File: src/rtl/synth_cfg_pkg.sv
// synth_cfg_pkg: constants, field widths and types shared by the config loader and digital_synthesizer_v1.
package synth_cfg_pkg;
    localparam logic [7:0] SYNC_BYTE = 8'hA5;
    localparam int FRAME_LEN = 15;
    localparam int F_W = 32, TI_W = 10, TP_W = 13, NUM_W = 5, DEV_W = 22;
    localparam logic [1:0] ERR_NONE = 2'd0, ERR_CHECKSUM = 2'd1, ERR_TIMEOUT = 2'd2, ERR_RANGE = 2'd3;
    localparam logic [1:0] SIG_LFM = 2'd1, SIG_PSK = 2'd2, SIG_NOISE = 2'd3;
    typedef enum logic [1:0] {HUNT, RECV, CHECK, COMMIT} state_t;
    typedef struct packed {
        logic [1:0]       sig_type;
        logic             start;
        logic             stop;
        logic [F_W-1:0]   f_carrier;
        logic [TI_W-1:0]  t_impulse;
        logic [TP_W-1:0]  t_period;
        logic [NUM_W-1:0] num_imp;
        logic [DEV_W-1:0] deviation;
    } cfg_t;
    function automatic logic valid_type(input logic [1:0] t);
        return t == SIG_LFM || t == SIG_PSK || t == SIG_NOISE;
    endfunction
endpackage

File: src/rtl/cfg_frame_rx.sv
// cfg_frame_rx: byte assembly into the shadow config, running XOR checksum and inter-byte timeout.
module cfg_frame_rx
    import synth_cfg_pkg::*;
#(
    parameter int TIMEOUT_CYCLES = 100_000
) (
    input  logic       clk,
    input  logic       rst,
    input  logic [7:0] data,
    input  logic       accept,
    input  logic       recv,
    output cfg_t       shadow,
    output logic [7:0] acc,
    output logic       sync_hit,
    output logic       last_byte,
    output logic       timeout
);
    localparam int TW = $clog2(TIMEOUT_CYCLES + 1);
    logic [3:0]    idx;
    logic [TW-1:0] tmr;
    assign sync_hit  = accept && !recv && data == SYNC_BYTE;
    assign last_byte = accept && recv && idx == 4'(FRAME_LEN - 1);
    assign timeout   = recv && !accept && tmr == TW'(TIMEOUT_CYCLES);
    // Seeding the accumulator with the sync byte makes a good frame XOR to zero after b14.
    always_ff @(posedge clk or posedge rst) begin
        if (rst) begin
            idx    <= '0;
            tmr    <= '0;
            acc    <= '0;
            shadow <= '0;
        end else if (sync_hit) begin
            idx <= 4'd1;
            tmr <= '0;
            acc <= SYNC_BYTE;
        end else if (accept && recv) begin
            idx <= idx + 4'd1;
            tmr <= '0;
            acc <= acc ^ data;
            case (idx)
                4'd1:  {shadow.stop, shadow.start, shadow.sig_type} <= data[3:0];
                4'd2:  shadow.f_carrier[7:0]   <= data;
                4'd3:  shadow.f_carrier[15:8]  <= data;
                4'd4:  shadow.f_carrier[23:16] <= data;
                4'd5:  shadow.f_carrier[31:24] <= data;
                4'd6:  shadow.t_impulse[7:0]   <= data;
                4'd7:  shadow.t_impulse[9:8]   <= data[1:0];
                4'd8:  shadow.t_period[7:0]    <= data;
                4'd9:  shadow.t_period[12:8]   <= data[4:0];
                4'd10: shadow.num_imp          <= data[4:0];
                4'd11: shadow.deviation[7:0]   <= data;
                4'd12: shadow.deviation[15:8]  <= data;
                4'd13: shadow.deviation[21:16] <= data[5:0];
                default: ;
            endcase
        end else if (recv) begin
            tmr <= tmr + 1'b1;
        end
    end
endmodule

File: src/rtl/synth_config_loader.sv
// synth_config_loader: validates 15-byte config frames and commits them atomically to the synthesizer.
// Define CFG_RANGE_CHECK_EN to also reject frames whose fields fall outside the legal range.
module synth_config_loader
    import synth_cfg_pkg::*;
#(
    parameter int          TIMEOUT_CYCLES = 100_000,
    parameter logic [31:0] F_MIN = 32'd1_200_000_000,
    parameter logic [31:0] F_MAX = 32'd4_000_000_000
) (
    input  logic              CLK,
    input  logic              RESET,
    input  logic [7:0]        IN_DATA,
    input  logic              IN_VALID,
    output logic              IN_READY,
    output logic              SIGN_START_GEN,
    output logic [1:0]        SIGNAL_TYPE,
    output logic [F_W-1:0]    F_CARRIER,
    output logic [TI_W-1:0]   T_IMPULSE,
    output logic [TP_W-1:0]   T_PERIOD,
    output logic [NUM_W-1:0]  NUM_OF_IMP,
    output logic [DEV_W-1:0]  DEVIATION,
    output logic              CFG_UPDATE,
    output logic              FRAME_ERR,
    output logic [1:0]        ERR_CODE,
    output logic [7:0]        ERR_COUNT
);
    state_t     state, state_n;
    cfg_t       shadow;
    logic [7:0] acc;
    logic       accept, sync_hit, last_byte, timeout, range_ok, err_evt;
    logic [1:0] err_n;
    assign IN_READY = state == HUNT || state == RECV;
    assign accept   = IN_VALID && IN_READY;
    cfg_frame_rx #(.TIMEOUT_CYCLES(TIMEOUT_CYCLES)) u_rx (
        .clk(CLK), .rst(RESET), .data(IN_DATA), .accept(accept), .recv(state == RECV),
        .shadow(shadow), .acc(acc), .sync_hit(sync_hit), .last_byte(last_byte), .timeout(timeout)
    );
`ifdef CFG_RANGE_CHECK_EN
    assign range_ok = shadow.f_carrier >= F_MIN && shadow.f_carrier <= F_MAX && shadow.t_impulse != '0
                      && shadow.t_period > {3'd0, shadow.t_impulse} && valid_type(shadow.sig_type);
`else
    logic unused_range;
    assign range_ok     = 1'b1;
    assign unused_range = ^{F_MIN, F_MAX};
`endif
    always_ff @(posedge CLK or posedge RESET) begin
        if (RESET) state <= HUNT;
        else       state <= state_n;
    end
    always_comb begin
        state_n = state;
        err_evt = 1'b0;
        err_n   = ERR_NONE;
        case (state)
            HUNT: state_n = sync_hit ? RECV : HUNT;
            RECV: begin
                err_evt = timeout;
                err_n   = ERR_TIMEOUT;
                state_n = timeout ? HUNT : last_byte ? CHECK : RECV;
            end
            CHECK: begin
                err_evt = acc != 8'h00 || !range_ok;
                err_n   = acc != 8'h00 ? ERR_CHECKSUM : ERR_RANGE;
                state_n = err_evt ? HUNT : COMMIT;
            end
            default: state_n = HUNT;
        endcase
    end
    // Outputs move only on the COMMIT edge, so rejected or partial frames leave them untouched.
    always_ff @(posedge CLK or posedge RESET) begin
        if (RESET) begin
            SIGN_START_GEN <= 1'b0;
            SIGNAL_TYPE    <= '0;
            F_CARRIER      <= '0;
            T_IMPULSE      <= '0;
            T_PERIOD       <= '0;
            NUM_OF_IMP     <= '0;
            DEVIATION      <= '0;
            CFG_UPDATE     <= 1'b0;
            FRAME_ERR      <= 1'b0;
            ERR_CODE       <= ERR_NONE;
            ERR_COUNT      <= '0;
        end else begin
            CFG_UPDATE <= state == COMMIT;
            FRAME_ERR  <= err_evt;
            if (err_evt) begin
                ERR_CODE  <= err_n;
                ERR_COUNT <= ERR_COUNT + {7'd0, ERR_COUNT != 8'hFF};
            end
            if (state == COMMIT) begin
                SIGN_START_GEN <= shadow.stop ? 1'b0 : shadow.start | SIGN_START_GEN;
                SIGNAL_TYPE    <= shadow.sig_type;
                F_CARRIER      <= shadow.f_carrier;
                T_IMPULSE      <= shadow.t_impulse;
                T_PERIOD       <= shadow.t_period;
                NUM_OF_IMP     <= shadow.num_imp;
                DEVIATION      <= shadow.deviation;
            end
        end
    end
endmodule
File: config.mk
export PLATFORM = asap7
export DESIGN_NAME = synth_config_loader
export DESIGN_NICKNAME = d
export VERILOG_FILES = /design/src/rtl/synth_cfg_pkg.sv /design/src/rtl/cfg_frame_rx.sv /design/src/rtl/synth_config_loader.sv
export SDC_FILE = /design/constraint.sdc
export NUM_CORES = 1
export LEC_CHECK = 0
export BUFFER_PORTS_ARGS = -buffer_cell BUFx2_ASAP7_75t_R
export CAP_MARGIN = 20
export CORE_MARGIN = 1
export CORE_UTILIZATION = 54
export CORNER = BC
export CTS_CLUSTER_DIAMETER = 15
export CTS_CLUSTER_SIZE = 20
export DETAILED_ROUTE_END_ITERATION = 10
export GPL_TIMING_DRIVEN = 0
export PLACE_DENSITY_LB_ADDON = 0.3
export SETUP_SLACK_MARGIN = 50.0
export SLEW_MARGIN = 40
export SYNTH_ARGS = -nofsm -noshare
export SYNTH_HDL_FRONTEND = slang
export SYNTH_SLANG_ARGS = --single-unit
File: constraint.sdc
# times in ps, capacitances in fF
create_clock -name CLK -period 590 [get_ports CLK]
set_input_delay 177 -clock CLK [delete_from_list [all_inputs] [get_ports CLK]]
set_output_delay 177 -clock CLK [all_outputs]
set_load 0.5 [all_outputs]
Word-level counts from Yosys, hierarchy flattened. Cells that the tools add are included.

Register bits: 214. Latch bits: 0. Bits in writable memories: 0. ROM bits: 0. Bits of input ports: 11. Output and inout bits: 98. Word-level logic and storage cells: 99. Memories kept: 0.

$add $sub $neg: 3. Multiply operators: 0. Div/mod/pow operators: 0. Magnitude comparators: 0. Equal/unequal tests: 20. Shift-type cells: 0. Mux-type cells: 16. Bitwise operators: 3. Reductions and logical operators: 27.

Operator list (number): 2-to-1 mux 17 bit (3); AND reduction 3 bit (13); == test 4 bit (second input constant) (7); adder 17 x 1 -> 17 bit (second input constant) (1); == test 17 bit (second input constant) (1); == test 4 x 3 -> 1 bit (second input constant) (4); 2-to-1 mux 8 bit (2); adder 8 x 1 -> 8 bit (1); == test 4 x 2 -> 1 bit (second input constant) (2); == test 8 bit (second input constant) (1); 2-to-1 mux 2 bit (4); 2-to-1 mux 4 bit (2); inequality test 8 bit (second input constant) (1); nonzero test 8 bit (1); bitwise XOR 8 bit (1); logical AND 1 bit (7); case mux 2 bit (3 select lines) (1); adder 4 x 1 -> 4 bit (second input constant) (1); == test 2 bit (second input constant) (2); == test 4 x 1 -> 1 bit (second input constant) (1); case mux 2 bit (2 select lines) (1); nonzero test 3 bit (1); == test 2 x 1 -> 1 bit (second input constant) (1); zero test 1 bit (2); 7 further kinds (8).

Depth between registers and ports, before layout. Gate-level depths: netlist of the first run.

Word-level depth: 8. Depth in mapped cells: 8. Gate-level depth less buffers: 6.

By module. From an unflattened synthesis of the first run, not the netlist that was laid out.

Cells, all modules: 1021. Area total of the unflattened synthesis: 147.214 um2.

By module, submodules not included: cfg_frame_rx (times used 1, cells each 575, area an instance 81.735 um2, sequential area each 43.594 um2); synth_config_loader (times used 1, cells each 446, area an instance 65.479 um2, sequential area each 37.529 um2).

Worst setup path before layout of the first run. No wires, ideal clock.

Path kind: input port to flip-flop. Start: input IN_DATA[6]. End: register u_rx.tmr[15]. Setup time: 14.6 ps. Arrival: 340.5 ps. Required time: 575.4 ps. Path slack: 234.9 ps. Stages on the path: 7. Path buffers: 1. Cells stage by stage: BUFx2 > INVx1 > AND5x2 > AOI21x1 > OR4x1 > XOR2x2 > AND2x2.

Cells in the longest elaborated chain, start to end: 3. Elaborated cells on any way between the ends: 4. Classes of those cells: 1 x eq/ne; 1 x mux; 2 x reduce/logical.

RTL lines: start: declaration (RTL line synth_config_loader.sv:12) `input logic [7:0] IN_DATA,`; == test 8 bit (*) (RTL line cfg_frame_rx.sv:21) `assign sync_hit = accept && !recv && data == SYNC_BYTE;`; logical AND 1 bit (*) (RTL line cfg_frame_rx.sv:21); nonzero test 3 bit (no line) or 2-to-1 mux 17 bit (tied branches); end signal: assignment (RTL line cfg_frame_rx.sv:56) `tmr <= tmr + 1'b1;`; end: declaration (RTL line cfg_frame_rx.sv:20) `logic [TW-1:0] tmr;`.

Mark *: on every way between the ends. The rest lies on a longest branch, timed or not. A chain may end at the register's enable or synchronous reset.

Final worst setup path of the first run.
Start: register ERR_COUNT[3]. End: output ERR_COUNT[3].

RTL lines: start: declaration (RTL line synth_config_loader.sv:25) `output logic [7:0] ERR_COUNT`; start signal: assignment (RTL line synth_config_loader.sv:88) `ERR_COUNT <= ERR_COUNT + {7'd0, ERR_COUNT != 8'hFF};`.

No word-level cell between the ends.

==> results of run 1 <==
cell usage in the layout (no fill, tap or decap), types with 2 or more instances in the layout:
cell and count:
AND2x2 10, AND3x1 19, AND4x1 7, AND5x1 2, AO21x1 7, AOI21x1 5, BUFx16f 3, BUFx2 148
BUFx3 3, BUFx4 3, BUFx8 12, DFFASRHQNx1 214, INVx1 118, NAND2x1 190, NOR2x1 8, OA211x2 3
OA21x2 174, OAI21x1 14, OR2x2 9, OR3x1 20, OR4x1 8, OR4x2 2, OR5x1 4, TIEHIx1 214
XNOR2x1 2, XNOR2x2 9, XOR2x2 3
sequential cells by signal, summed over array words and instances, names as in the netlist:
signal / flops
CFG_UPDATE: 1
DEVIATION: 22
ERR_CODE: 2
ERR_COUNT: 8
FRAME_ERR: 1
F_CARRIER: 32
NUM_OF_IMP: 5
SIGNAL_TYPE: 2
SIGN_START_GEN: 1
T_IMPULSE: 10
T_PERIOD: 13
state: 2
u_rx.acc: 8
u_rx.idx: 4
u_rx.shadow: 86
u_rx.tmr: 17
per-layer routing:
layer	track usage, %	up-vias	wire, µm
M7	0	-	0
M6	0	0	0
M5	1.644	0	63
M4	2.168	84	283
M3	20.25	547	1299
M2	22.38	4968	879
M1	-	3244	-
stage by stage:
step                      power (mW)  std cells  area [µm²]
after floorplan               0.7458       1094       148.2
after global placement        0.7726       1319       159.4
after detailed placement      0.7743       1322       160.4
after CTS                      1.035       1338       162.9
after global routing           1.063       1338       162.9
final                          1.033       1338       162.9
power groups by stage:
stage / logic, mW / registers, mW / clock network, mW
2_1_floorplan: 0.182 / 0.564 / 0
3_3_place_gp: 0.202 / 0.571 / 0
3_5_place_dp: 0.208 / 0.567 / 0
4_1_cts: 0.209 / 0.555 / 0.271
5_1_grt: 0.220 / 0.560 / 0.283
6_report: 0.209 / 0.556 / 0.268
cell type report:
class | instances | area (µm²) | area share, %
sequential | 214 | 81.12 | 49.79
multi-input combinational | 503 | 49.21 | 30.20
tie | 214 | 9.360 | 5.745
timing repair buffer | 110 | 8.763 | 5.378
inverter | 119 | 5.278 | 3.239
tap | 118 | 3.441 | 2.112
buffer | 44 | 3.251 | 1.996
clock buffer | 15 | 2.406 | 1.477
clock inverter | 1 | 0.1021 | 0.06264
final timing paths:
path,to,slack (ps),depth (start not counted)
worst max register to register,u_rx.tmr[15],346,8
worst min-delay path,ERR_CODE[1],39,1
min in group asynchronous,NUM_OF_IMP[1],120,2
worst max-delay path,ERR_COUNT[3],259,2
worst min register to register,ERR_CODE[1],39,1
max in group asynchronous,u_rx.tmr[11],386,3
kinds of logic after synthesis:
family                 after synthesis
other                                1
XOR/XNOR                            14
flip-flops                         214
AND/OR/NAND/NOR                    283
buffers and inverters              163
AO/OA/AOI/OAI                      206
==> impl_metrics.json, run 1 <==
{
  "grt_max_degree": 60,
  "synthDistinctLibCells": 31,
  "cts_hold_buf": 0,
  "arrival_ps": 154,
  "slew-limit-headroom_pct": 62.42,
  "wire_per_inst_um": 1.887,
  "grt_overflow": 0,
  "drv_slew": 0,
  "synthSimpleGateAreaFrac_pct": 18.44,
  "fillers": 1393,
  "peakVddDrop_v": 0.002804,
  "cts_setup_buffers": 0,
  "dieArea_um2": 325.2,
  "synth_top_cell_by_area": "DFFASRHQNx1",
  "synthAdderAreaFrac_pct": 0,
  "antennaDiodeCount": 0,
  "dr.pass1.iters": 3,
  "synth-warning-count": 1,
  "combPwrFrac_pct": 20.2,
  "utilization_pct": 63.99,
  "synth_area_leaders": "DFFASRHQNx1, OA21x2, NAND2x1",
  "track_usage_pct": 9.470,
  "sw_frac_of_total_pct": 30.89,
  "worst_slack_ps": 259.1,
  "port_buffers": 107,
  "cts_max_level": 1,
  "crit_family": "flip-flops",
  "synth_commonest_cells": "DFFASRHQNx1, NAND2x1, OA21x2, INVx1, BUFx2",
  "root_buffer": "BUFx4",
  "fmax_ghz": 3.022,
  "syn_area_per_cell_um2": 0.1576,
  "rsz0062_at_grt": "false",
  "die_y_um": 18.03,
  "synth_seq_cells": 214,
  "drtIter0Drc": 246,
  "fin_hold_ws_ps": 39.19,
  "p_leak_nw": 87.45,
  "r2r-start": "state[0]",
  "row_count": 59,
  "postSynth.asyncResetShare_pct": 100.0,
  "drc": 0,
  "setup_tns_ps": 0,
  "min-delay-start": "ERR_CODE[1]",
  "internal-power_mw": 0.7136,
  "viasPerCell": 6.609,
  "gp_congestion": 0.5567,
  "antenna_left": 0,
  "drive_gt1_share_pct": 31.72,
  "initial_utilization_pct": 54.52,
  "startpoint": "ERR_COUNT[3]",
  "status": "complete, no violations",
  "synthFlopType": "DFFASRHQNx1",
  "setup_viol": 0,
  "synth_top_area_share_pct": 58.43,
  "fin_skew_ps": 4.502,
  "worst-path-buf-inv": 2,
  "clk_pin_slew_ps": 18,
  "grt_pass1_vias": 8245,
  "min_period_ps": 330.9,
  "max_cap_violations": 0,
  "cp.required_ps": 413,
  "crit_path_max_fanout": 5,
  "core-area_um2": 254.6,
  "cts_buffers": 14,
  "grt_pass1_wl_um": 4072,
  "synth_cells": 881,
  "end_kind": "output pin",
  "dp_hpwl_um": 1789,
  "min_path_type": "flop to flop",
  "cp_slowest_stage_delay_ps": 56,
  "hold_viol_final": 0,
  "crit_chain": "INVx1 -> BUFx2",
  "p_seq_share_pct": 53.8,
  "synth_xor_xnor_area_share_pct": 1.638,
  "clock_path_buffers": 3,
  "clk_latency_ps": 68,
  "startpoint_type": "flop",
  "io_pins": 109,
  "preCtsSetupSlack_ps": 213.2,
  "pwr-share-clk_pct": 26.0,
  "synth_comb_area_leader": "simple AND/OR/NAND/NOR gates",
  "p_sw_mw": 0.3190,
  "syn_area_um2": 138.8,
  "vias": 8843,
  "crit_slowest_cell": "DFFASRHQNx1",
  "fp.dieW_um": 18.03,
  "cts_sinks": 214,
  "seq_area_frac_synth_pct": 58.43,
  "power_density_nw_per_um2": 6338,
  "area_growth_pct": 17.36,
  "worstMarginPinSlew_ps": 120.2,
  "wirelength_um": 2525,
  "tritoncts": "built",
  "synth-compound-area-share_pct": 15.36,
  "fin_crit_sh_pct": 56.09,
  "synthMostInstantiatedCell": "DFFASRHQNx1",
  "setup.worst_path.class": "flop to output pin",
  "ctsResizeCount": 0,
  "nNetsFinal": 1231
}
Note: power is estimated with default switching activity, not from simulation.
==> run 2, diff against run 1 <==
- CORE_UTILIZATION: 54 -> 59
- clock period: 590 -> 322 ps (I/O delays scaled with it)
==> impl_metrics.json, run 2 (synthesized netlist as in run 1, its figures left out) <==
{
  "setup_tns_ps": 0,
  "min_period_ps": 250.7,
  "cts_max_level": 1,
  "clk_pin_slew_ps": 17,
  "reg_top3": "u_rx.shadow x86, F_CARRIER x32, DEVIATION x22",
  "track_usage_pct": 9.978,
  "cts_buffers": 14,
  "startpoint_type": "flop",
  "setup_viol": 0,
  "root_buffer": "BUFx4",
  "wire_per_inst_um": 1.861,
  "mostFrequentLayoutCells": "DFFASRHQNx1, TIEHIx1, NAND2x1",
  "dp_hpwl_um": 1769,
  "core-area_um2": 231.1,
  "p_leak_nw": 87.18,
  "largest_reg_flops": 86,
  "post_dp_cell_area_um2": 160.0,
  "crit_slowest_cell": "DFFASRHQNx1",
  "wirelength_um": 2477,
  "status": "complete, no violations",
  "drive_gt1_share_pct": 31.75,
  "worstMarginPinSlew_ps": 166.9,
  "dieArea_um2": 300.6,
  "clock_path_buffers": 3,
  "worst-r2r-setup-slack_ps": 81,
  "area_growth_pct": 17.03,
  "vias": 8772,
  "cts_setup_buffers": 0,
  "ctsResizeCount": 0,
  "peakVddDrop_v": 0.004937,
  "arrival_ps": 154,
  "top_register": "u_rx.shadow",
  "grt_max_degree": 85,
  "dr.pass1.iters": 4,
  "drc": 0,
  "crit_chain": "INVx1 -> BUFx2",
  "min_path_type": "input pin to async pin",
  "fin_hold_ws_ps": 38.67,
  "antennaDiodeCount": 0,
  "fp.dieW_um": 17.34,
  "nNetsFinal": 1230,
  "drv_slew": 0,
  "clk_latency_ps": 66,
  "cp.required_ps": 225,
  "die_y_um": 17.34,
  "fin_skew_ps": 5.019,
  "fmax_ghz": 3.989,
  "initial_utilization_pct": 60.08,
  "fillers": 1205,
  "cp_slowest_stage_delay_ps": 55,
  "gp_congestion": 0.5616,
  "grt_overflow": 0,
  "max_cap_violations": 0,
  "grt_pass1_wl_um": 3993,
  "grt_pass1_vias": 8004,
  "setup.worst_path.class": "flop to output pin",
  "slew-limit-headroom_pct": 47.86,
  "crit_path_max_fanout": 5,
  "cts_sinks": 214,
  "antenna_left": 0,
  "fin_crit_sh_pct": 77.85,
  "hold_viol_final": 0,
  "row_count": 56,
  "cts_hold_buf": 0,
  "rsz0062_at_grt": "false",
  "stdcell_area_um2": 162.5,
  "io_pins": 109,
  "port_buffers": 107,
  "end_kind": "output pin",
  "drtIter0Drc": 199,
  "power_density_nw_per_um2": 11620,
  "tritoncts": "built",
  "viasPerCell": 6.591
}
==> run 2: changes by cell type in the layout (fill, tap and decap cells not counted) <==
cell / previous run / this run
INVx6: 1 / 0
INVx1: 118 / 117
INVx8: 0 / 1
BUFx16f: 3 / 2
INVx2: 0 / 1
==> run 2: cell type report <==
class	instances	area, µm²	share of cell area, %
inverters	119	5.322	3.275
well taps	112	3.266	2.010
tie cells	214	9.360	5.761
plain buffers	44	3.251	2.001
repair buffers	109	8.442	5.196
flip-flops and latches	214	81.12	49.93
multi-input cells	503	49.21	30.29
clock buffers	15	2.406	1.481
clock inverters	1	0.1021	0.06281
==> run 2: worst max-delay path: cells and delay by family (launching register included) <==
kind | cells | cell delay, ps
buf+inv | 2 | 32
flops | 1 | 55
==> run 2: power breakdown <==
group | total, mW | internal (mW) | switching [mW]
Clock | 0.488 | 0.194 | 0.294
Sequential | 1.02 | 0.913 | 0.106
Combinational | 0.381 | 0.200 | 0.181
==> run 2: final timing paths <==
check / startpoint / endpoint / depth (start not counted)
worst min-delay path: RESET / F_CARRIER[22] / 2
max in group asynchronous: RESET / u_rx.tmr[7] / 3
worst min register to register: ERR_CODE[1] / ERR_CODE[1] / 1
min in group CLK: ERR_CODE[1] / ERR_CODE[1] / 1
worst max register to register: state[1] / u_rx.shadow[0] / 8
worst max-delay path: ERR_COUNT[3] / ERR_COUNT[3] / 2
==> run 2: stage by stage <==
| step | util [%] | worst slack [ps] | cells | power, mW |
|---|---|---|---|---|
| final | 70.32 | 71.33 | 1331 | 1.889 |
| after global routing | 70.32 | 64.95 | 1331 | 1.942 |
| after CTS | 70.32 | 70.06 | 1331 | 1.892 |
| after detailed placement | 69.23 | 24.67 | 1315 | 1.417 |
| after global placement | 68.92 | 24.76 | 1313 | 1.413 |
| after floorplan | - | 52.13 | 1094 | 1.364 |
==> run 2: layer usage <==
layer  wire, µm  vias to the layer above  GRT usage (%)
M7            0                        -              0
M6            0                        0              0
M5           75                        0          2.107
M4          276                       87          2.231
M3         1242                      586          20.45
M2          882                     4857          24.41
M1            -                     3242              -
==> run 3, diff against run 2 <==
- clock period: 322 -> 248 ps (I/O delays scaled with it)
==> impl_metrics.json, run 3 (synthesized netlist as in run 1, its figures left out) <==
{
  "status": "complete, no violations",
  "p_leak_nw": 118.9,
  "drv_slew": 0,
  "multiInputGateArea_um2": 52.21,
  "m3_usage_pct": 23.99,
  "fin_crit_sh_pct": 90.89,
  "mostFrequentLayoutCells": "BUFx3, DFFASRHQNx1, TIEHIx1",
  "final_common_cell": "BUFx3",
  "reg_top3": "u_rx.shadow x86, F_CARRIER x32, DEVIATION x22",
  "min_path_type": "input pin to async pin",
  "grt_max_degree": 86,
  "preCtsSetupSlack_ps": -16.75,
  "worstMarginPinSlew_ps": 169.8,
  "die_y_um": 17.34,
  "max_cap_violations": 0,
  "power_density_nw_per_um2": 13990,
  "setup.worst_path.class": "flop to flop",
  "end_kind": "flop",
  "track_usage_pct": 11.05,
  "cp.required_ps": 301,
  "register_area_um2": 81.12,
  "wire_per_inst_um": 1.927,
  "port_buffers": 107,
  "fillers": 1012,
  "wirelength_um": 2865,
  "dr.pass1.iters": 4,
  "startpoint": "state[1]",
  "busiest_layer": "M2",
  "utilization_pct": 79.08,
  "top_register": "u_rx.shadow",
  "rsz0062_at_grt": "true",
  "post_dp_cell_area_um2": 161.4,
  "antennaDiodeCount": 0,
  "hold_viol_final": 0,
  "io_pins": 109,
  "grt_pass1_wl_um": 4416,
  "cts_buffers": 14,
  "antenna_left": 0,
  "crit_chain": "BUFx3 -> BUFx3 -> AND2x4 -> BUFx4f -> AOI21x1 -> BUFx3 -> OR3x1 -> XOR2x2 -> AND2x2",
  "fp.dieW_um": 17.34,
  "startpoint_type": "flop",
  "stdcell_area_um2": 182.7,
  "dieArea_um2": 300.6,
  "drive_gt1_share_pct": 44.00,
  "drtIter0Drc": 206,
  "viasPerCell": 6.589,
  "grt_pass1_vias": 8821,
  "grtUsagem4_pct": 1.998,
  "cts_max_level": 1,
  "min_period_ps": 225.4,
  "vias": 9798,
  "clk_latency_ps": 69,
  "nNetsFinal": 1386,
  "slew-limit-headroom_pct": 46.94,
  "cp_slowest_stage_delay_ps": 45,
  "clk_pin_slew_ps": 19,
  "grt_overflow": 0,
  "fmax_ghz": 4.436,
  "cts_sinks": 214,
  "clock_path_buffers": 3,
  "drc": 0,
  "crit_top_cell": "BUFx3",
  "row_count": 56,
  "crit_path_max_fanout": 10,
  "arrival_ps": 279,
  "peakVddDrop_v": 0.005542,
  "crit_slowest_cell": "DFFASRHQNx1",
  "area_growth_pct": 31.62,
  "r2r-start": "state[1]",
  "worst_slack_ps": 22.59,
  "fin_hold_ws_ps": 12.86,
  "tritoncts": "built",
  "dp_hpwl_um": 1847,
  "root_buffer": "BUFx4",
  "fin_skew_ps": 5.049,
  "initial_utilization_pct": 60.08,
  "setup_viol": 0,
  "gp_congestion": 0.5571,
  "largest_reg_flops": 86,
  "cts_hold_buf": 0,
  "grt_util_m2_pct": 26.07,
  "core-area_um2": 231.1
}
## run 3: repair_timing
action                                  4_1_cts  5_1_grt
endpoints found under the setup margin      255      218
gates cloned                                  1        4
resized for setup                           130       36
pin swaps                                    27       18
setup buffers                               108       43
## run 3: worst max-delay path: cells and delay by family, from the launching register on
family | cells | cell delay [ps]
buffers and inverters | 4 | 69
AND/OR/NAND/NOR | 3 | 53
flip-flops | 1 | 45
XOR/XNOR | 1 | 25
AO/OA/AOI/OAI | 1 | 17
## run 3: worst paths after layout
kind / to / slack, ps / cells past startpoint
max: u_rx.tmr[7] / 23 / 9
min: F_CARRIER[21] / 13 / 2
max reg2reg: u_rx.tmr[7] / 23 / 9
min reg2reg: F_CARRIER[10] / 45 / 2
max in group asynchronous: DEVIATION[1] / 144 / 3
min in group CLK: u_rx.shadow[11] / 25 / 2
## run 3: cell type report
| class | count | share of cell area [%] |
|---|---|---|
| multi-input cells | 505 | 28.57 |
| repair buffers | 263 | 13.28 |
| plain buffers | 44 | 2.418 |
| clock buffers | 15 | 1.317 |
| tie cells | 214 | 5.122 |
| clock inverters | 1 | 0.05585 |
| inverters | 119 | 3.048 |
| well taps | 112 | 1.787 |
| flip-flops and latches | 214 | 44.39 |
## run 3: where the power goes
group | leakage [nW] | switching (mW) | total (mW) | internal [mW]
sequential | 24.5 | 0.149 | 1.33 | 1.18
clock | 2.14 | 0.386 | 0.638 | 0.252
combinational | 92.3 | 0.274 | 0.585 | 0.310
## run 3: per-layer routing
metal	vias to the layer above	wire length, µm
M1	3557	-
M2	5430	907
M3	726	1543
M4	85	342
M5	0	72
M6	0	0
M7	-	0
## run 3: metrics by stage
stage	setup TNS (ps)	total power, mW	cells
final	0	2.556	1487
after global placement	-58.57	1.844	1313
after CTS	0	2.517	1440
after global routing	0	2.624	1487
after detailed placement	-68.21	1.856	1315
after floorplan	0	1.782	1094
